### config.mk
export PLATFORM = ihp-sg13g2
export DESIGN_NAME = soc_status_ctrl
export DESIGN_NICKNAME = d
export VERILOG_FILES = /design/src/rtl/soc_status_pkg.sv /design/src/rtl/status_wdog_timer.sv /design/src/rtl/soc_status_ctrl.sv
export SDC_FILE = /design/constraint.sdc
export NUM_CORES = 1
export LEC_CHECK = 0
export ABC_AREA = 1
export BUFFER_PORTS_ARGS = -buffer_cell sg13g2_buf_2
export CORE_MARGIN = 20
export CORE_UTILIZATION = 52
export CTS_BUF_LIST = sg13g2_buf_4 sg13g2_buf_8
export CTS_CLUSTER_SIZE = 6
export DETAILED_ROUTE_END_ITERATION = 10
export PLACE_DENSITY = 0.74
export REMOVE_ABC_BUFFERS = 1
export SYNTH_ARGS = -nofsm -noshare
export SYNTH_HDL_FRONTEND = slang
export SYNTH_SLANG_ARGS = --single-unit
### constraint.sdc
create_clock -name clock -period 2.7 [get_ports clock]
set_input_delay 0.27 -clock clock [delete_from_list [all_inputs] [get_ports clock]]
set_output_delay 0.27 -clock clock [all_outputs]
set_load 0.01 [all_outputs]
### src/rtl/soc_status_pkg.sv
// Shared definitions for the SoC status/supervision peripheral.
// Firmware headers use the same register offsets and bit positions.
package soc_status_pkg;

  // Register word offsets.
  localparam logic [2:0] REG_HALT    = 3'd0;
  localparam logic [2:0] REG_SCRATCH = 3'd1;
  localparam logic [2:0] REG_STATUS  = 3'd2;
  localparam logic [2:0] REG_WDOG    = 3'd3;
  localparam logic [2:0] REG_CTRL    = 3'd4;

  // Bit positions shared by STATUS (read) and CTRL (write-1-to-clear).
  localparam int BIT_HALTED   = 0;
  localparam int BIT_DSP_DONE = 1;
  localparam int BIT_WDOG     = 2;

  // Program-completion signature written to HALT by firmware.
  localparam logic [31:0] HALT_SIG_DEFAULT = 32'hDEADBEEF;

  // Assemble the STATUS word; unused bits read as 0.
  function automatic logic [31:0] pack_status(input logic halted,
                                              input logic dsp_done,
                                              input logic wdog_expired);
    logic [31:0] word;
    word               = '0;
    word[BIT_HALTED]   = halted;
    word[BIT_DSP_DONE] = dsp_done;
    word[BIT_WDOG]     = wdog_expired;
    return word;
  endfunction

endpackage

### src/rtl/status_wdog_timer.sv
// Software watchdog down-counter.
// A load writes a new count; a nonzero count decrements once per cycle and
// a zero count is idle (disabled). expire_o is high in the cycle whose
// closing edge takes the count from 1 to 0, unless a load lands on that edge.
// Ports:
//   clock, reset   : clock and synchronous active-high reset
//   load_i         : load load_val_i on this edge (wins over the decrement)
//   load_val_i     : new count
//   count_o        : live count
//   expire_o       : expiry pulse, aligned with the 1 -> 0 edge
module status_wdog_timer #(
  parameter int WDOG_W = 32
) (
  input  logic              clock,
  input  logic              reset,
  input  logic              load_i,
  input  logic [WDOG_W-1:0] load_val_i,
  output logic [WDOG_W-1:0] count_o,
  output logic              expire_o
);

  localparam logic [WDOG_W-1:0] ONE = WDOG_W'(1);

  logic [WDOG_W-1:0] count_q, count_d;

  // NOTE: every signal written in always_comb gets a default first, so no
  // path leaves it unassigned and no latch is inferred.
  always_comb begin
    count_d = count_q;
    if (load_i) begin
      count_d = load_val_i;
    end else if (count_q != '0) begin
      count_d = count_q - ONE;
    end
  end

  // A load on the final step restarts the countdown instead of expiring.
  assign expire_o = !load_i && (count_q == ONE);
  assign count_o  = count_q;

  // NOTE: sequential state uses non-blocking assignments so every register
  // samples the pre-edge values regardless of statement order.
  always_ff @(posedge clock) begin
    if (reset) begin
      count_q <= '0;
    end else begin
      count_q <= count_d;
    end
  end

endmodule

### src/rtl/soc_status_ctrl.sv
// Memory-mapped status and supervision slave.
// Latches the program-completion signature, DSP completion and watchdog
// expiry into sticky flags, and drives the board status LEDs.
// Ports:
//   clock, reset        : clock and synchronous active-high reset
//   bus_sel_i/we_i      : transfer select and direction (1 = write)
//   bus_addr_i          : word offset within the block
//   bus_wdata_i         : write data
//   bus_rdata_o         : read data, 0 unless bus_rvalid_o
//   bus_rvalid_o        : one-cycle pulse, the cycle after a read request
//   dsp_done_i          : DSP done level
//   cpu_halted_led_o    : halted flag (cleared only by reset)
//   dsp_done_led_o      : sticky DSP-done flag
//   wdog_expired_o      : sticky watchdog-expired flag
//   heartbeat_led_o     : toggles every 2^HB_DIV cycles
module soc_status_ctrl
  import soc_status_pkg::*;
#(
  parameter logic [31:0] HALT_SIG = HALT_SIG_DEFAULT,
  parameter int          HB_DIV   = 24,
  parameter int          WDOG_W   = 32
) (
  input  logic        clock,
  input  logic        reset,
  input  logic        bus_sel_i,
  input  logic        bus_we_i,
  input  logic [2:0]  bus_addr_i,
  input  logic [31:0] bus_wdata_i,
  output logic [31:0] bus_rdata_o,
  output logic        bus_rvalid_o,
  input  logic        dsp_done_i,
  output logic        cpu_halted_led_o,
  output logic        dsp_done_led_o,
  output logic        wdog_expired_o,
  output logic        heartbeat_led_o
);

  localparam logic [HB_DIV-1:0] HB_ONE = HB_DIV'(1);

  logic [31:0]       halt_q, halt_d;
  logic [31:0]       scratch_q, scratch_d;
  logic              halted_q, halted_d;
  logic              dsp_sync_q;
  logic              dsp_done_q, dsp_done_d;
  logic              wdog_exp_q, wdog_exp_d;
  logic              rvalid_q, rvalid_d;
  logic [31:0]       rdata_q, rdata_d;
  logic [HB_DIV-1:0] hb_cnt_q, hb_cnt_d;
  logic              hb_led_q, hb_led_d;

  logic              wr, rd;
  logic              wr_ctrl, wr_wdog;
  logic              dsp_rise;
  logic [WDOG_W-1:0] wdog_count;
  logic              wdog_expire;

  assign wr      = bus_sel_i &&  bus_we_i;
  assign rd      = bus_sel_i && !bus_we_i;
  assign wr_ctrl = wr && (bus_addr_i == REG_CTRL);
  assign wr_wdog = wr && (bus_addr_i == REG_WDOG);

  // Only a 0 -> 1 change sets the flag, so a level still high after a
  // software clear does not re-arm it.
  assign dsp_rise = dsp_done_i && !dsp_sync_q;

  status_wdog_timer #(
    .WDOG_W(WDOG_W)
  ) u_wdog (
    .clock      (clock),
    .reset      (reset),
    .load_i     (wr_wdog),
    .load_val_i (bus_wdata_i[WDOG_W-1:0]),
    .count_o    (wdog_count),
    .expire_o   (wdog_expire)
  );

  always_comb begin
    halt_d    = halt_q;
    scratch_d = scratch_q;
    halted_d  = halted_q;
    rvalid_d  = rd;
    rdata_d   = '0;

    if (wr && (bus_addr_i == REG_HALT)) begin
      halt_d = bus_wdata_i;
      if (bus_wdata_i == HALT_SIG) begin
        halted_d = 1'b1;
      end
    end
    if (wr && (bus_addr_i == REG_SCRATCH)) begin
      scratch_d = bus_wdata_i;
    end

    // A set on the same edge as a W1C clear wins.
    dsp_done_d = dsp_rise ||
                 (dsp_done_q && !(wr_ctrl && bus_wdata_i[BIT_DSP_DONE]));
    wdog_exp_d = wdog_expire ||
                 (wdog_exp_q && !(wr_ctrl && bus_wdata_i[BIT_WDOG]));

    if (rd) begin
      case (bus_addr_i)
        REG_HALT:    rdata_d = halt_q;
        REG_SCRATCH: rdata_d = scratch_q;
        REG_STATUS:  rdata_d = pack_status(halted_q, dsp_done_q, wdog_exp_q);
        REG_WDOG:    rdata_d = 32'(wdog_count);
        default:     rdata_d = '0;
      endcase
    end

    hb_cnt_d = hb_cnt_q + HB_ONE;
    hb_led_d = hb_led_q ^ (&hb_cnt_q);
  end

  // NOTE: reset is synchronous and clears every register, including the
  // read-data pipeline, so a read in flight when reset hits is dropped.
  always_ff @(posedge clock) begin
    if (reset) begin
      halt_q     <= '0;
      scratch_q  <= '0;
      halted_q   <= 1'b0;
      dsp_sync_q <= 1'b0;
      dsp_done_q <= 1'b0;
      wdog_exp_q <= 1'b0;
      rvalid_q   <= 1'b0;
      rdata_q    <= '0;
      hb_cnt_q   <= '0;
      hb_led_q   <= 1'b0;
    end else begin
      halt_q     <= halt_d;
      scratch_q  <= scratch_d;
      halted_q   <= halted_d;
      dsp_sync_q <= dsp_done_i;
      dsp_done_q <= dsp_done_d;
      wdog_exp_q <= wdog_exp_d;
      rvalid_q   <= rvalid_d;
      rdata_q    <= rdata_d;
      hb_cnt_q   <= hb_cnt_d;
      hb_led_q   <= hb_led_d;
    end
  end

  assign bus_rdata_o      = rdata_q;
  assign bus_rvalid_o     = rvalid_q;
  assign cpu_halted_led_o = halted_q;
  assign dsp_done_led_o   = dsp_done_q;
  assign wdog_expired_o   = wdog_exp_q;
  assign heartbeat_led_o  = hb_led_q;

endmodule

### ihp-sg13g2_excerpts/config.mk
# Excerpt of ihp-sg13g2/config.mk
# The design's config.mk overrides what is set with ?=.
export DONT_USE_CELLS += \
sg13g2_lgcp_1 \
sg13g2_sighold \
sg13g2_slgcp_1 \
sg13g2_dfrbp_2
export MIN_ROUTING_LAYER    ?= Metal2
export MAX_ROUTING_LAYER    ?= Metal5
### ihp-sg13g2_excerpts/tech.lef
# Excerpt of ihp-sg13g2/lef/sg13g2_tech.lef
LAYER Metal2
  TYPE ROUTING ;
  DIRECTION VERTICAL ;
  PITCH 0.48 ;
  WIDTH 0.20 ;
END Metal2
LAYER Metal3
  TYPE ROUTING ;
  DIRECTION HORIZONTAL ;
  PITCH 0.42 ;
  WIDTH 0.20 ;
END Metal3
LAYER Metal4
  TYPE ROUTING ;
  DIRECTION VERTICAL ;
  PITCH 0.48 ;
  WIDTH 0.20 ;
END Metal4
LAYER Metal5
  TYPE ROUTING ;
  DIRECTION HORIZONTAL ;
  PITCH 0.42 ;
  WIDTH 0.20 ;
END Metal5
# Excerpt of ihp-sg13g2/lef/sg13g2_stdcell.lef
SITE CoreSite
  CLASS CORE ;
  SIZE 0.48 BY 3.78 ;
END CoreSite
### ihp-sg13g2_excerpts/setRC.tcl
# Excerpt of ihp-sg13g2/setRC.tcl
# kohm/um and pF/um, for estimates until the routed wires are extracted.
set_layer_rc -layer Metal2 -resistance 2.53519E-03 -capacitance 1.69121E-04
set_layer_rc -layer Metal3 -resistance 1.54329E-03 -capacitance 1.82832E-04
set_layer_rc -layer Metal4 -resistance 6.31424E-04 -capacitance 1.66454E-04
set_layer_rc -layer Metal5 -resistance 6.84051E-04 -capacitance 8.57431E-05
set_wire_rc -signal -resistance 2.07259E-03 -capacitance 1.73072E-04
set_wire_rc -clock -resistance 2.48603E-03 -capacitance 1.44812E-04
### ihp-sg13g2_excerpts/cells.lib
/* Parts of the Liberty data used for synthesis and timing (excerpt, values as in the source). It
   holds, for a selection of cell families, the type with the most instances after synthesis of the
   first run. Some cells of the worst setup path after layout of the first run are included. Delay
   tables are given for some arcs of that path, cut to the rows and columns near its slews and
   loads. Other cells, attributes and tables are omitted. */
/* ihp-sg13g2/lib/sg13g2_stdcell_typ_1p20V_25C.lib */
library (sg13g2_stdcell_typ_1p20V_25C) {
  delay_model : table_lookup;
  capacitive_load_unit (1,pf);
  leakage_power_unit : "1pW";
  time_unit : "1ns";
  voltage_unit : "1V";
  nom_temperature : 25;
  nom_voltage : 1.2;
  operating_conditions (sg13g2_stdcell_typ_1p20V_25C) {
    process : 1;
    temperature : 25;
    voltage : 1.2;
  }
  lu_table_template (TIMING_DELAY_7x7ds1) {
    variable_1 : input_net_transition;
    variable_2 : total_output_net_capacitance;
  }
  cell (sg13g2_a21oi_1) {
    area : 9.072;
    cell_leakage_power : 114.477;
    pin (Y) {
      direction : "output";
      function : "!((A1*A2)+B1)";
      max_capacitance : 0.3;
      timing () {
        related_pin : "A1";
        timing_sense : negative_unate;
        timing_type : combinational;
        cell_rise (TIMING_DELAY_7x7ds1) {
          index_1 ("0.0186, 0.0966");
          index_2 ("0.001, 0.0234");
          values ( \
            "0.0469102, 0.178703", \
            "0.0726478, 0.211162" \
          );
        }
      }
    }
    pin (A1) {
      direction : "input";
      capacitance : 0.00301392;
      rise_capacitance : 0.00298592;
      fall_capacitance : 0.00304192;
    }
    pin (A2) {
      direction : "input";
      capacitance : 0.00304949;
      rise_capacitance : 0.00309582;
      fall_capacitance : 0.00300316;
    }
    pin (B1) {
      direction : "input";
      capacitance : 0.00287829;
      rise_capacitance : 0.0029488;
      fall_capacitance : 0.00280779;
    }
  }
  cell (sg13g2_buf_1) {
    area : 7.2576;
    pin (X) {
      direction : "output";
      function : "A";
      max_capacitance : 0.3;
      timing () {
        related_pin : "A";
        timing_sense : positive_unate;
        timing_type : combinational;
        cell_rise (TIMING_DELAY_7x7ds1) {
          index_1 ("0.174, 0.3294, 0.6408");
          index_2 ("0.039, 0.0648");
          values ( \
            "0.214343, 0.286279", \
            "0.246186, 0.317797", \
            "0.292117, 0.363637" \
          );
        }
      }
    }
    pin (A) {
      direction : "input";
      capacitance : 0.00226339;
      rise_capacitance : 0.00229273;
      fall_capacitance : 0.00223405;
    }
  }
  cell (sg13g2_dfrbpq_1) {
    area : 48.9888;
    cell_leakage_power : 510.516;
    pin (Q) {
      direction : "output";
      function : "IQ";
      max_capacitance : 0.3;
      timing () {
        related_pin : "CLK";
        timing_sense : non_unate;
        timing_type : rising_edge;
        cell_fall (TIMING_DELAY_7x7ds1) {
          index_1 ("0.0186, 0.0966, 0.174");
          index_2 ("0.0234, 0.039");
          values ( \
            "0.209118, 0.243731", \
            "0.246853, 0.281603", \
            "0.272107, 0.306819" \
          );
        }
      }
    }
    pin (CLK) {
      direction : "input";
      capacitance : 0.00276968;
      rise_capacitance : 0.00296935;
      fall_capacitance : 0.00253673;
    }
    pin (D) {
      direction : "input";
      capacitance : 0.00141962;
      rise_capacitance : 0.00140953;
      fall_capacitance : 0.00142972;
    }
    pin (RESET_B) {
      direction : "input";
      capacitance : 0.00508666;
      rise_capacitance : 0.00509659;
      fall_capacitance : 0.00507838;
    }
    ff (IQ,IQN) {
      clear : "RESET_B'";
      clocked_on : "CLK";
      next_state : "D";
    }
  }
  cell (sg13g2_inv_1) {
    area : 5.4432;
    cell_leakage_power : 63.0032;
    pin (Y) {
      direction : "output";
      function : "!(A)";
      max_capacitance : 0.3;
      timing () {
        related_pin : "A";
        timing_sense : negative_unate;
        timing_type : combinational;
        cell_rise (TIMING_DELAY_7x7ds1) {
          index_1 ("0.0186, 0.0966, 0.174");
          index_2 ("0.0234, 0.039, 0.0648, 0.108");
          values ( \
            "0.0848969, 0.128137, 0.199515, 0.318905", \
            "0.127379, 0.172342, 0.243951, 0.363448", \
            "0.16103, 0.211237, 0.285953, 0.405855" \
          );
        }
      }
    }
    pin (A) {
      direction : "input";
      capacitance : 0.00286745;
      rise_capacitance : 0.0029192;
      fall_capacitance : 0.00281571;
    }
  }
  cell (sg13g2_nand2_2) {
    area : 10.8864;
    pin (Y) {
      direction : "output";
      function : "!(A*B)";
      max_capacitance : 0.6;
      timing () {
        related_pin : "A";
        timing_sense : negative_unate;
        timing_type : combinational;
        cell_fall (TIMING_DELAY_7x7ds1) {
          index_1 ("0.0186, 0.0966");
          index_2 ("0.001, 0.0468");
          values ( \
            "0.027759, 0.128487", \
            "0.0486642, 0.169885" \
          );
        }
      }
    }
    pin (A) {
      direction : "input";
      capacitance : 0.00559162;
      rise_capacitance : 0.00568422;
      fall_capacitance : 0.00549903;
    }
    pin (B) {
      direction : "input";
      capacitance : 0.00571313;
      rise_capacitance : 0.00595231;
      fall_capacitance : 0.00547395;
    }
  }
  cell (sg13g2_nor2_1) {
    area : 7.2576;
    cell_leakage_power : 82.9235;
    pin (Y) {
      direction : "output";
      function : "!(A+B)";
      max_capacitance : 0.3;
    }
    pin (A) {
      direction : "input";
      capacitance : 0.00304068;
      rise_capacitance : 0.00301218;
      fall_capacitance : 0.00306918;
    }
    pin (B) {
      direction : "input";
      capacitance : 0.00291906;
      rise_capacitance : 0.00299277;
      fall_capacitance : 0.00284534;
    }
  }
  cell (sg13g2_nor2_2) {
    area : 10.8864;
    pin (Y) {
      direction : "output";
      function : "!(A+B)";
      max_capacitance : 0.3;
      timing () {
        related_pin : "B";
        timing_sense : negative_unate;
        timing_type : combinational;
        cell_rise (TIMING_DELAY_7x7ds1) {
          index_1 ("0.0186, 0.0966, 0.174, 0.3294");
          index_2 ("0.001, 0.0234, 0.039");
          values ( \
            "0.0310609, 0.0993172, 0.144975", \
            "0.0515849, 0.133242, 0.179925", \
            "0.062146, 0.161613, 0.212425", \
            "0.0767924, 0.204997, 0.266687" \
          );
        }
      }
    }
    pin (A) {
      direction : "input";
      capacitance : 0.00580332;
      rise_capacitance : 0.0057576;
      fall_capacitance : 0.00584904;
    }
    pin (B) {
      direction : "input";
      capacitance : 0.00560432;
      rise_capacitance : 0.00575112;
      fall_capacitance : 0.00545751;
    }
  }
  cell (sg13g2_o21ai_1) {
    area : 9.072;
    cell_leakage_power : 126.64;
    pin (Y) {
      direction : "output";
      function : "!((A1+A2)*B1)";
      max_capacitance : 0.3;
    }
    pin (A1) {
      direction : "input";
      capacitance : 0.00337155;
      rise_capacitance : 0.00346418;
      fall_capacitance : 0.00327892;
    }
    pin (A2) {
      direction : "input";
      capacitance : 0.0033406;
      rise_capacitance : 0.00352754;
      fall_capacitance : 0.00315366;
    }
    pin (B1) {
      direction : "input";
      capacitance : 0.00320963;
      rise_capacitance : 0.00329962;
      fall_capacitance : 0.00311964;
    }
  }
}
Cells and area after synthesis of the first run, for the excerpt's cell types:

Instances and area
* dfrbpq_1: count 158, total area 7740.2 sq um
* inv_1: count 126, total area 685.8 sq um
* a21oi_1: count 121, total area 1097.7 sq um
* o21ai_1: count 88, total area 798.3 sq um
* nor2_1: count 75, total area 544.3 sq um
* buf_1: count 46, total area 333.8 sq um
* nand2_2: count 5, total area 54.4 sq um
* nor2_2: count 4, total area 43.5 sq um
* types not in the excerpt (19): count 223, total area 2154.4 sq um
* all cells: count 846, total area 13452.6 sq um

Slew, load and delay along the final worst setup path of the first run:

Loads are pin plus wire capacitance. Wire resistance can move a delay away from a plain table lookup.

* path type: register -> register
* clock arrival at the launching flip-flop: 0.3024 ns

Arc by arc
* dfrbpq_1: pins CLK -> Q, edges rise -> fall, wire delay to the input 0.0000 ns, input slew 0.0264 ns, load capacitance 0.0257 pF, cell delay 0.2178 ns, arrival at the output 0.5202 ns
* nor2_2: pins A -> Y, edges fall -> rise, wire delay to the input 0.0003 ns, input slew 0.0845 ns, load capacitance 0.0116 pF, cell delay 0.0938 ns, arrival at the output 0.6143 ns
* nand3_1: pins A -> Y, edges rise -> fall, wire delay to the input 0.0001 ns, input slew 0.0714 ns, load capacitance 0.0161 pF, cell delay 0.1582 ns, arrival at the output 0.7726 ns
* nor2_2: pins B -> Y, edges fall -> rise, wire delay to the input 0.0002 ns, input slew 0.1553 ns, load capacitance 0.0198 pF, cell delay 0.1394 ns, arrival at the output 0.9122 ns
* nand2b_2: pins B -> Y, edges rise -> fall, wire delay to the input 0.0001 ns, input slew 0.1189 ns, load capacitance 0.0236 pF, cell delay 0.1151 ns, arrival at the output 1.0274 ns
* nor2_2: pins B -> Y, edges fall -> rise, wire delay to the input 0.0004 ns, input slew 0.0950 ns, load capacitance 0.0142 pF, cell delay 0.0989 ns, arrival at the output 1.1268 ns
* nand2_2: pins A -> Y, edges rise -> fall, wire delay to the input 0.0001 ns, input slew 0.0839 ns, load capacitance 0.0261 pF, cell delay 0.1094 ns, arrival at the output 1.2363 ns
* nor2_1: pins B -> Y, edges fall -> rise, wire delay to the input 0.0004 ns, input slew 0.1175 ns, load capacitance 0.0079 pF, cell delay 0.1080 ns, arrival at the output 1.3447 ns
* nand2_1: pins B -> Y, edges rise -> fall, wire delay to the input 0.0000 ns, input slew 0.0949 ns, load capacitance 0.0235 pF, cell delay 0.1646 ns, arrival at the output 1.5093 ns
* inv_1: pins A -> Y, edges fall -> rise, wire delay to the input 0.0002 ns, input slew 0.1465 ns, load capacitance 0.0403 pF, cell delay 0.2007 ns, arrival at the output 1.7102 ns
* buf_1: pins A -> X, edges rise -> rise, wire delay to the input 0.0004 ns, input slew 0.1785 ns, load capacitance 0.0470 pF, cell delay 0.2374 ns, arrival at the output 1.9480 ns
* a21o_1: pins B1 -> X, edges rise -> rise, wire delay to the input 0.0004 ns, input slew 0.1966 ns, load capacitance 0.0070 pF, cell delay 0.1315 ns, arrival at the output 2.0799 ns
* nand2_1: pins A -> Y, edges rise -> fall, wire delay to the input 0.0000 ns, input slew 0.0458 ns, load capacitance 0.0036 pF, cell delay 0.0497 ns, arrival at the output 2.1297 ns
* a21oi_1: pins A1 -> Y, edges fall -> rise, wire delay to the input 0.0000 ns, input slew 0.0386 ns, load capacitance 0.0038 pF, cell delay 0.0704 ns, arrival at the output 2.2001 ns

* data arrival time: 2.2001 ns
* data required time: 2.8851 ns
* path slack: 0.6850 ns

==> results of run 1 <==
worst max path at each step:
stage	start	to	slack (ns)	cells after the start
floorplan	bus_addr_i[0]	scratch_q[0]$_SDFFE_PP0P_	-0.50	5
global placement	bus_addr_i[1]	u_wdog.count_o[30]$_SDFFE_PP0P_	0.72	12
detailed placement	bus_addr_i[1]	u_wdog.count_o[30]$_SDFFE_PP0P_	0.52	12
CTS	u_wdog.count_o[0]$_SDFFE_PP0P_	u_wdog.count_o[24]$_SDFFE_PP0P_	0.68	13
global route	u_wdog.count_o[0]$_SDFFE_PP0P_	u_wdog.count_o[24]$_SDFFE_PP0P_	0.48	13
finish	u_wdog.count_o[0]$_SDFFE_PP0P_	u_wdog.count_o[24]$_SDFFE_PP0P_	0.69	13
Yosys cell counts (11+ instances only):
master	n
o21ai_1	88
nor3_1	36
buf_1	46
nand2_1	68
a22oi_1	30
dfrbpq_1	158
nor4_1	17
nor2_1	75
a21oi_1	121
inv_1	126
nand4_1	11
flip-flops by register name, indices dropped and copies added (netlist names):
signal,count
halt_q,32
scratch_q,32
wdog_expired_o,1
cpu_halted_led_o,1
u_wdog.count_o,32
dsp_done_led_o,1
heartbeat_led_o,1
bus_rdata_o,32
dsp_sync_q,1
bus_rvalid_o,1
hb_cnt_q,24
metal layers:
layer / wire, um / share of wire, % / global-route usage (%) / up-vias
Metal5: 0 / 0 / 0 / -
Metal4: 551 / 2.2 / 0.0665 / 0
Metal3: 11300 / 44 / 14.1 / 89
Metal2: 13600 / 53 / 21.1 / 2801
Metal1: - / - / - / 3427
kinds of logic after synthesis:
| logic type | after synthesis |
|---|---|
| and+or+nand+nor | 258 |
| AOI/OAI and AO/OA | 253 |
| buffers and inverters | 173 |
| DFF | 158 |
| xor gates and xnor gates | 3 |
| other | 1 |
power breakdown:
part	total [mW]	internal [mW]	switching (mW)
registers	3.57	3.46	0.108
logic	0.795	0.297	0.497
clock network	2.03	1.33	0.700
cell type report:
type	count	area [um2]	share of cell area (%)
Inverter	127	693	4.17
Multi-Input combinational cell	514	4680	28.2
Clock buffer	49	1160	6.96
Clock inverter	2	10.9	0.0655
Sequential cell	158	7740	46.6
Timing Repair Buffer	144	1180	7.13
Tie cell	158	1150	6.90
==> Flow_metrics.wiki, run 1 <==
{| class="wikitable"
! Metric !! Value
|-
| Fin worst setup slack || 0.685 ns
|-
| Max-fanout violation count || 1
|-
| IR drop worst, VDD || 0.0139 V
|-
| Vias || 6,317
|-
| Required time worst endpoint || 2.89 ns
|-
| Average vias per placed instance || 5.48
|-
| Hold violation total from the final report || 0
|-
| Root buffer cell || buf_8
|-
| Mean instance size in the synthesized netlist || 15.9 um2
|-
| Global placement routability congestion || 0.497
|-
| Cell type of the slowest stage on the worst timing path || buf_1
|-
| Portion of the clock cycle consumed by the worst path in the final layout || 74.6%
|-
| Die Span Y || 201 um
|-
| Synth Register Bits || 158
|-
| Most area-hungry cell type in the Yosys netlist || dfrbpq_1
|-
| Synth top area share || 57.5%
|-
| Number of inserted diodes || 0
|-
| Share of layout cells above drive strength 1 || 12.5%
|-
| PostCTS Resize Cnt || 0
|-
| Post-CTS repair timing setup buffer count || 0
|-
| Number of fill cells in the layout || 1,250
|-
| Synthesized-area fraction occupied by and/or/nand/nor cells || 16.5%
|-
| CTS HTree Levels || 5
|-
| Max Clock Skew || 0.0181 ns
|-
| Final count of negative-setup-slack endpoints || 0
|-
| R2R setup slack || 0.69 ns
|-
| TAP cells || 0
|-
| Capture endpoint of the worst hold path || bus_rvalid_o$_SDFF_PP0_
|-
| Maximum clock frequency || 0.496 GHz
|-
| Final worst path period need || 2.01 ns
|-
| Critical path's most frequent cell || nor2_2
|-
| CTS clk-pin slew, worst paths || 0.03 ns
|-
| Mapped cell area || 0.0135 mm2
|-
| Sequential area share after synthesis || 57.5%
|-
| Number of antenna violations at the first check in global routing || 0
|-
| Transition time of the tightest slew-check pin || 0.383 ns
|-
| Violations in the final reports || max-fanout violations
|-
| Violation count after the first detailed-route iteration || 317
|-
| Post-CTS Hold Fix Bufs || 0
|-
| Final core utilization || 66.9%
|-
| Ys Warns || 1
|-
| Ordered cell list for the critical path || nor2_2, nand3_1, nor2_2, nand2b_2, nor2_2, nand2_2, nor2_1, nand2_1, inv_1, buf_1, a21o_1, nand2_1, a21oi_1
|-
| Top post-synthesis cells by area || dfrbpq_1 (58%), a21oi_1 (8.2%), o21ai_1 (5.9%)
|-
| Number of buffers created by CTS || 49
|-
| Vias in the first global route || 6,461
|-
| Largest family of logic cells by synthesized area || compound AO/OA/AOI/OAI gates
|-
| Kind of critical path || reg -> reg
|-
| Nature of the critical path startpoint || flop
|-
| TritonCTS Sinks || 158
|-
| Starting Density || 54.1%
|-
| Layout Cells excl Fill || 1,152
|-
| Number of buffer and inverter stages on the critical path || 2
|-
| Routed wire per std cell || 22.1 um
|-
| Number of buffers between clock root and the deepest sink || 3
|-
| Top cell family by delay on the critical path || simple AND/OR/NAND/NOR gates
|-
| Final instance area || 0.0166 mm2
|-
| TNS Setup || 0 ns
|-
| Biggest cell delay along the critical path || 0.24 ns
|-
| Count of distinct cell types in the synthesized netlist || 27
|-
| Data arrival time of the critical path || 2.20 ns
|-
| Total GRT Usage || 8.65%
|-
| Area grow syn2layout || 23.5%
|-
| DRT Wirelength || 25,400 um
|-
| Standard cell core area || 0.0248 mm2
|-
| Startpoint of the lowest-slack register-to-register path || u_wdog.count_o[0]$_SDFFE_PP0P_
|-
| Io pins || 77
|-
| Launch instance of the worst min-delay path || bus_we_i
|-
| Biggest fanout along the worst timing path || 8
|-
| CTS tree || done
|-
| Width of the die || 201 um
|-
| R2r endpoint || u_wdog.count_o[24]$_SDFFE_PP0P_
|-
| Quantity of I/O buffers inserted on ports || 76
|-
| Tightest Hold Check Type || in -> reg
|-
| Most frequent cells in the layout || dfrbpq_1 (158), tiehi (158), inv_1 (128)
|-
| Count of max-cap constraint violations || 0
|-
| Fraction of synthesized area in multiplexers || 0%
|-
| Placed cell count || 1,101
|-
| Maximum number of pins on one net before global-route repair || 17
|-
| Net count, final || 1,192
|-
| Global route total overflow || 0
|-
| Global-route wire length before repair || 40,600 um
|-
| Detail Route Antenna Nets || 0
|-
| Outcome || complete, but fails checks
|-
| Half-perimeter wire length after detailed placement || 19,800 um
|-
| Reported leakage power || 595 nW
|-
| Instance area at placement || 0.0154 mm2
|-
| Count of cells along the worst hold path || 2
|-
| DRC errors left || 0
|-
| Worst-skew pair later-pin latency || 0.32 ns
|-
| Count of pins over their slew limit || 0
|-
| PnR Total Power || 6.39 mW
|-
| Power per cell area || 385 mW/mm2
|-
| Setup crit end kind || flop
|-
| Fraction of synthesized cell area in xor and xnor cells || 0.324%
|-
| TritonRoute pass-1 iters || 4
|-
| Fraction of the mapped netlist area in compound gates || 18.0%
|-
| R2R depth || 13
|-
| Main flop type after synthesis || dfrbpq_1
|-
| Overall die area || 0.0403 mm2
|-
| Max-slew headroom || 84.7%
|-
| Gate count after technology mapping || 846
|-
| Final-layout worst hold slack || 0.111 ns
|-
| Row cnt || 41
|-
| Pre-CTS setup slack || 0.520 ns
|-
| RSZ-0062 raised after global routing || no
|}
No activity file was read; power rests on OpenSTA's default activity.
==> run 2: changes to the inputs <==
--- a/config.mk
+++ b/config.mk
@@ -5,14 +5,14 @@
 export SDC_FILE = /design/constraint.sdc
 export NUM_CORES = 1
 export LEC_CHECK = 0
-export ABC_AREA = 1
+export ABC_AREA = 0
 export BUFFER_PORTS_ARGS = -buffer_cell sg13g2_buf_2
 export CORE_MARGIN = 20
 export CORE_UTILIZATION = 52
 export CTS_BUF_LIST = sg13g2_buf_4 sg13g2_buf_8
 export CTS_CLUSTER_SIZE = 6
 export DETAILED_ROUTE_END_ITERATION = 10
-export PLACE_DENSITY = 0.74
+export PLACE_DENSITY = 0.76
 export REMOVE_ABC_BUFFERS = 1
 export SYNTH_ARGS = -nofsm -noshare
 export SYNTH_HDL_FRONTEND = slang
==> constraint.sdc (replaced) <==
create_clock -name clock -period 1.6 [get_ports clock]
set_input_delay 0.16 -clock clock [delete_from_list [all_inputs] [get_ports clock]]
set_output_delay 0.16 -clock clock [all_outputs]
set_load 0.01 [all_outputs]
==> Flow_metrics.wiki, run 2 <==
{| class="wikitable"
! Metric !! Value
|-
| Synth top area share || 54.7% (-2.9 points)
|-
| DRC errors left || 0 (unchanged)
|-
| Vias in the first global route || 6,827 (+5.7%)
|-
| Data arrival time of the critical path || 1.60 ns (-0.60 ns)
|-
| Count of max-cap constraint violations || 0 (unchanged)
|-
| Setup crit end kind || flop
|-
| Nature of the critical path startpoint || flop
|-
| Psw || 2.59 mW (+98%)
|-
| Relative contribution of sequential cells to total power || 53.2% (-2.6 points)
|-
| Mean instance size in the synthesized netlist || 17.0 um2 (+7.2%)
|-
| Transition time of the tightest slew-check pin || 0.362 ns (-0.0208 ns)
|-
| Fin worst setup slack || 0.154 ns (-0.531 ns)
|-
| Final worst path period need || 1.45 ns (-0.569 ns)
|-
| Quantity of I/O buffers inserted on ports || 76 (unchanged)
|-
| Top post-synthesis cells by area || dfrbpq_1 (55%), nand2_1 (7.5%), a21oi_1 (6.3%)
|-
| Overall die area || 0.0420 mm2 (+4.2%)
|-
| Width of the die || 205 um (+2.1%)
|-
| Count of distinct cell types in the synthesized netlist || 35 (+30%)
|-
| Maximum clock frequency || 0.692 GHz (+39%)
|-
| CTS clk-pin slew, worst paths || 0.03 ns (about the same)
|-
| Io pins || 77 (unchanged)
|-
| TAP cells || 0 (unchanged)
|-
| Fraction of power consumed by combinational cells || 16.7% (+4.3 points)
|-
| Most common cell in the synthesized netlist || dfrbpq_1
|-
| Sequential area share after synthesis || 54.7% (-2.9 points)
|-
| Cell type of the slowest stage on the worst timing path || and4_1
|-
| Number of inserted diodes || 0 (unchanged)
|-
| Max-fanout violation count || 1 (unchanged)
|-
| DRT Wirelength || 28,100 um (+11%)
|-
| Global-route wire length before repair || 45,000 um (+11%)
|-
| Violation count after the first detailed-route iteration || 303 (-4.4%)
|-
| Worst-skew pair later-pin latency || 0.30 ns (-0.02 ns)
|-
| Ys Warns || 1 (unchanged)
|-
| Net count, final || 1,182 (-0.84%)
|-
| Grt Metal2 use || 22.0% (+0.92 points)
|-
| Reported leakage power || 631 nW (+6.0%)
|-
| Number of fill cells in the layout || 1,327 (+6.2%)
|-
| Share of layout cells above drive strength 1 || 13.0% (+0.46 points)
|-
| Tightest Hold Check Type || in -> reg
|-
| Total GRT Usage || 9.17% (+0.52 points)
|-
| Number of antenna violations at the first check in global routing || 0 (unchanged)
|-
| Max Clock Skew || 0.00720 ns (-0.0109 ns)
|-
| Power per cell area || 659 mW/mm2 (+71%)
|-
| Count of pins over their slew limit || 0 (unchanged)
|-
| Die Span Y || 205 um (+2.1%)
|-
| Global route total overflow || 0 (unchanged)
|-
| Required time worst endpoint || 1.76 ns (-1.13 ns)
|-
| Routing layer with the top usage in global route || Metal2
|-
| Number of buffers created by CTS || 49 (unchanged)
|-
| Number of buffer and inverter stages on the critical path || 1 (-1)
|-
| Max-slew headroom || 85.6% (+0.83 points)
|-
| TritonRoute pass-1 iters || 4 (unchanged)
|-
| Vias || 6,463 (+2.3%)
|-
| Biggest fanout along the worst timing path || 8 (unchanged)
|-
| Number of buffers between clock root and the deepest sink || 3 (unchanged)
|-
| Detail Route Antenna Nets || 0 (unchanged)
|-
| Internal Power || 8.83 mW (+73%)
|-
| Gate count after technology mapping || 831 (-1.8%)
|-
| Global placement routability congestion || 0.489 (-1.6%)
|-
| Outcome || complete, but fails checks
|-
| CTS tree || done
|-
| IR drop worst, VDD || 0.0266 V (+91%)
|-
| Biggest cell delay along the critical path || 0.30 ns (+0.06 ns)
|-
| Starting Density || 54.2% (about the same)
|-
| PostCTS Resize Cnt || 0 (unchanged)
|-
| Pre-CTS setup slack || 0.173 ns (-0.346 ns)
|-
| Metal4 capacity usage during global routing || 0.0948% (+0.028 points)
|-
| RSZ-0062 raised after global routing || no
|-
| Top cell family by delay on the critical path || simple AND/OR/NAND/NOR gates
|-
| Synth Register Bits || 158 (unchanged)
|-
| Half-perimeter wire length after detailed placement || 21,400 um (+8.2%)
|-
| Main flop type after synthesis || dfrbpq_1
|-
| Final count of negative-setup-slack endpoints || 0 (unchanged)
|-
| Grt Metal3 use || 15.3% (+1.1 points)
|-
| Violations in the final reports || max-fanout violations
|-
| Hold violation total from the final report || 0 (unchanged)
|-
| Row cnt || 42 (+2.4%)
|-
| Clk network pwr share || 30.1% (-1.6 points)
|-
| PnR Total Power || 11.4 mW (+78%)
|-
| Most frequent cells in the layout || dfrbpq_1 (158), tiehi (158), nand2_1 (147)
|-
| Area grow syn2layout || 22.2%
|-
| TritonCTS Sinks || 158 (unchanged)
|-
| Root buffer cell || buf_8
|-
| Kind of critical path || reg -> reg
|-
| CTS HTree Levels || 5 (unchanged)
|-
| Routed wire per std cell || 24.6 um (+12%)
|-
| Ordered cell list for the critical path || nor4_2, and4_1, buf_2, and2_1, a21oi_1, a221oi_1
|-
| Portion of the clock cycle consumed by the worst path in the final layout || 90.4% (+16 points)
|-
| Maximum number of pins on one net before global-route repair || 17 (unchanged)
|-
| Mapped cell area || 0.0142 mm2 (+5.3%)
|-
| Standard cell core area || 0.0261 mm2 (+5.2%)
|-
| Switching power as a share of total power || 22.7% (+2.2 points)
|-
| Most area-hungry cell type in the Yosys netlist || dfrbpq_1
|-
| Average vias per placed instance || 5.66 (+3.2%)
|-
| List of most frequent post-synthesis cells || dfrbpq_1 (158), nand2_1 (147), a21oi_1 (99)
|}
-- run 2: path summary, 6_finish.rpt --
path                                       start                              end  slack (ns)  depth (start not counted)
hold / removal                        dsp_done_i            dsp_sync_q$_SDFF_PP0_        0.02                          2
setup reg to reg  u_wdog.count_o[0]$_SDFFE_PP0P_  u_wdog.count_o[30]$_SDFFE_PP0P_        0.15                          6
setup / recovery  u_wdog.count_o[0]$_SDFFE_PP0P_  u_wdog.count_o[30]$_SDFFE_PP0P_        0.15                          6
hold reg to reg          halt_q[25]$_SDFFE_PP0P_          halt_q[25]$_SDFFE_PP0P_        0.30                          2
-- run 2: power by group through the flow --
stage | clock (mW) | sequential [mW] | combinational (mW)
2_1_floorplan | 0 | 6.04 | 1.22
3_3_place_gp | 0 | 6.10 | 1.83
3_5_place_dp | 0 | 6.11 | 1.84
4_1_cts | 3.46 | 6.06 | 1.86
5_1_grt | 3.64 | 6.09 | 2.10
6_report | 3.44 | 6.07 | 1.91
-- run 2: logic make-up (layout without fill, tap and decap cells) --
logic type,Yosys count,in the layout,share of synthesized area (%)
simple gates,351,351,21.1
compound gates,166,166,11.3
flops,158,158,54.7
buf+inv,92,246,5.25
mux,33,33,4.65
xor+xnor,30,30,3.08
other cells,1,158,0.0513
-- run 2: repair_timing --
| action | CTS | global route |
|---|---|---|
| endpoints found under the setup margin | 0 | 1 |
| hold buffers | 1 | 0 |
| endpoints found under the hold margin | 1 | 0 |
| setup buffers | 0 | 1 |
-- run 2: cell type report --
type                    count  area (um2)  area share [%]
inverters                  24         131           0.755
repair buffers            171        1460            8.41
multi-input cells         580        5670            32.8
clock buffers              49        1160            6.68
clock inverters             2        10.9          0.0629
tie cells                 158        1150            6.62
flip-flops and latches    158        7740            44.7
-- run 2: layer usage --
metal   vias up  wire length (um)
Metal1     3451                 -
Metal2     2902             14500
Metal3      108             13000
Metal4        2               622
Metal5        -                 6
-- run 2: through the flow --
step                      instances  TNS (ns)  instance area [um2]  hold WS, ns  utilization [%]
final                          1142         0                17300       0.0242             66.2
after detailed placement       1089         0                16100        0.291             61.7
after floorplan                 920     -1.38                14700        0.213                -
after global placement         1089         0                16100        0.285             61.7
after CTS                      1141         0                17300      0.00399             66.2
after global routing           1142         0                17300      0.00394             66.2
-- run 2: worst reg2reg max path: stages (launching register included) --
cell and delay (ns):
dfrbpq_1 0.24, nor4_2 0.27, and4_1 0.30, buf_2 0.15, and2_1 0.13, a21oi_1 0.07
a221oi_1 0.14
==> run 3: changes to the inputs <==
--- a/config.mk
+++ b/config.mk
@@ -12,6 +12,7 @@
 export CTS_BUF_LIST = sg13g2_buf_4 sg13g2_buf_8
 export CTS_CLUSTER_SIZE = 6
 export DETAILED_ROUTE_END_ITERATION = 10
+export GPL_TIMING_DRIVEN = 0
 export PLACE_DENSITY = 0.76
 export REMOVE_ABC_BUFFERS = 1
 export SYNTH_ARGS = -nofsm -noshare
==> Flow_metrics.wiki, run 3 (synthesis results as in run 2) <==
{| class="wikitable"
! Metric !! Value
|-
| Detail Route Antenna Nets || 0 (unchanged)
|-
| RSZ-0062 raised after global routing || no
|-
| DRC errors left || 0 (unchanged)
|-
| Most common library cell in the layout ignoring fill and taps || tiehi
|-
| Final count of negative-setup-slack endpoints || 0 (unchanged)
|-
| Pre-CTS setup slack || -1.13 ns (-1.31 ns)
|-
| Count of max-cap constraint violations || 0 (unchanged)
|-
| Root buffer cell || buf_8
|-
| Final worst path period need || 1.53 ns (+0.0837 ns)
|-
| Reported leakage power || 639 nW (+1.3%)
|-
| Maximum clock frequency || 0.654 GHz (-5.5%)
|-
| Die Span Y || 205 um (unchanged)
|-
| Average vias per placed instance || 5.93 (+4.7%)
|-
| Share of layout cells above drive strength 1 || 13.5% (+0.53 points)
|-
| Tightest Hold Check Type || in -> reg
|-
| Final-layout worst hold slack || 0.0263 ns (+0.00210 ns)
|-
| Number of buffers between clock root and the deepest sink || 3 (unchanged)
|-
| Transition time of the tightest slew-check pin || 0.354 ns (-0.00792 ns)
|-
| Io pins || 77 (unchanged)
|-
| Global-route wire length before repair || 46,900 um (+4.2%)
|-
| Quantity of I/O buffers inserted on ports || 76 (unchanged)
|-
| Area grow syn2layout || 22.3% (about the same)
|-
| Count of pins over their slew limit || 0 (unchanged)
|-
| Setup crit end kind || flop
|-
| Worst-skew pair later-pin latency || 0.31 ns (about the same)
|-
| Net count, final || 1,174 (-0.68%)
|-
| Vias in the first global route || 6,738 (-1.3%)
|-
| TritonCTS Sinks || 158 (unchanged)
|-
| Overall die area || 0.0420 mm2 (unchanged)
|-
| Hold violation total from the final report || 0 (unchanged)
|-
| Data arrival time of the critical path || 1.71 ns (+0.11 ns)
|-
| Number of inserted diodes || 0 (unchanged)
|-
| CTS tree || done
|-
| Most frequent cells in the layout || tiehi (158), dfrbpq_1 (157), nand2_1 (147)
|-
| Kind of critical path || in -> reg
|-
| Fin worst setup slack || 0.0704 ns (-0.0837 ns)
|-
| TritonRoute pass-1 iters || 5 (+1)
|-
| IR drop worst, VDD || 0.0124 V (-53%)
|-
| R2R setup slack || 0.10 ns (-0.05 ns)
|-
| Routed wire per std cell || 26.9 um (+9.4%)
|-
| Maximum number of pins on one net before global-route repair || 17 (unchanged)
|-
| Number of buffers created by CTS || 49 (unchanged)
|-
| Max Clock Skew || 0.00883 ns (+0.00163 ns)
|-
| Standard cell core area || 0.0261 mm2 (unchanged)
|-
| TNS Setup || 0 ns (unchanged)
|-
| Half-perimeter wire length after detailed placement || 22,800 um (+6.3%)
|-
| Vias || 6,719 (+4.0%)
|-
| Violations in the final reports || max-fanout violations
|-
| Placed cell count || 1,075 (-1.3%)
|-
| CTS HTree Levels || 5 (unchanged)
|-
| Max-fanout violation count || 1 (unchanged)
|-
| Total GRT Usage || 9.77% (+0.60 points)
|-
| Global placement routability congestion || 0.490 (+0.33%)
|-
| Global route total overflow || 0 (unchanged)
|-
| Row cnt || 42 (unchanged)
|-
| CTS clk-pin slew, worst paths || 0.03 ns (about the same)
|-
| Biggest fanout along the worst timing path || 8 (unchanged)
|-
| Width of the die || 205 um (unchanged)
|-
| Starting Density || 54.2% (unchanged)
|-
| Nature of the critical path startpoint || input port
|-
| Number of antenna violations at the first check in global routing || 0 (unchanged)
|-
| Violation count after the first detailed-route iteration || 487 (+61%)
|-
| Layout Cells excl Fill || 1,134 (-0.70%)
|-
| TAP cells || 0 (unchanged)
|-
| Required time worst endpoint || 1.78 ns (+0.02 ns)
|-
| Max-slew headroom || 85.9% (+0.32 points)
|-
| Final core utilization || 66.3% (about the same)
|-
| Portion of the clock cycle consumed by the worst path in the final layout || 95.6% (+5.2 points)
|-
| Outcome || complete, but fails checks
|-
| DRT Wirelength || 30,500 um (+8.6%)
|-
| Power per cell area || 671 mW/mm2 (+1.7%)
|}
## run 3: cell count changes in the layout (fill, tap and decap cells not counted), sizes merged
cell and change:
buf -8
## run 3: routing by layer
layer	part of all wire, %	track usage, %	wire (um)	up-vias
Metal5	0	0	0	-
Metal4	5.3	0.211	1620	0
Metal3	44	15.5	13300	243
Metal2	51	24.4	15500	3038
Metal1	-	-	-	3438
## run 3: through the flow
stage	area (um2)	total power, mW
after floorplan	14700	7.26
after global placement	15400	7.76
after detailed placement	16000	7.90
after CTS	17200	11.5
after global routing	17300	12.0
final	17300	11.6
## run 3: what timing repair did
action	4_1_cts	5_1_grt
gates resized for setup	14	14
setup buffers	6	3
endpoints found under the setup margin	127	54
hold endpoints to repair	1	0
hold buffers	1	0
pin swaps	2	2
## run 3: final cells by class
class / instances / area [um2]
inverters: 24 / 131
clock buffers: 49 / 1160
clock inverters: 2 / 10.9
repair buffers: 163 / 1430
tie cells: 158 / 1150
flip-flops and latches: 158 / 7740
multi-input cells: 580 / 5700
fillers: 1291 / 8820
## run 3: final timing paths
path	start	to	cells past startpoint
worst min-delay path	dsp_done_i	dsp_sync_q$_SDFF_PP0_	2
worst min register to register	halt_q[30]$_SDFFE_PP0P_	halt_q[30]$_SDFFE_PP0P_	2
worst max register to register	u_wdog.count_o[4]$_SDFFE_PP0P_	u_wdog.count_o[22]$_SDFFE_PP0P_	6
worst max-delay path	bus_addr_i[0]	scratch_q[5]$_SDFFE_PP0P_	10
## run 3: where the power goes
group          switching (mW)  total [mW]  internal, mW
combinational            1.23        2.06         0.830
sequential              0.281        6.10          5.82
clock                    1.21        3.45          2.24
## run 3: critical path, cell delays in order
cell     delay, ns
buf_4         0.11
buf_8         0.11
buf_4         0.15
buf_4         0.13
and2_1        0.09
buf_1         0.20
buf_1         0.30
buf_1         0.27
nand2_1       0.10
a21oi_1       0.08
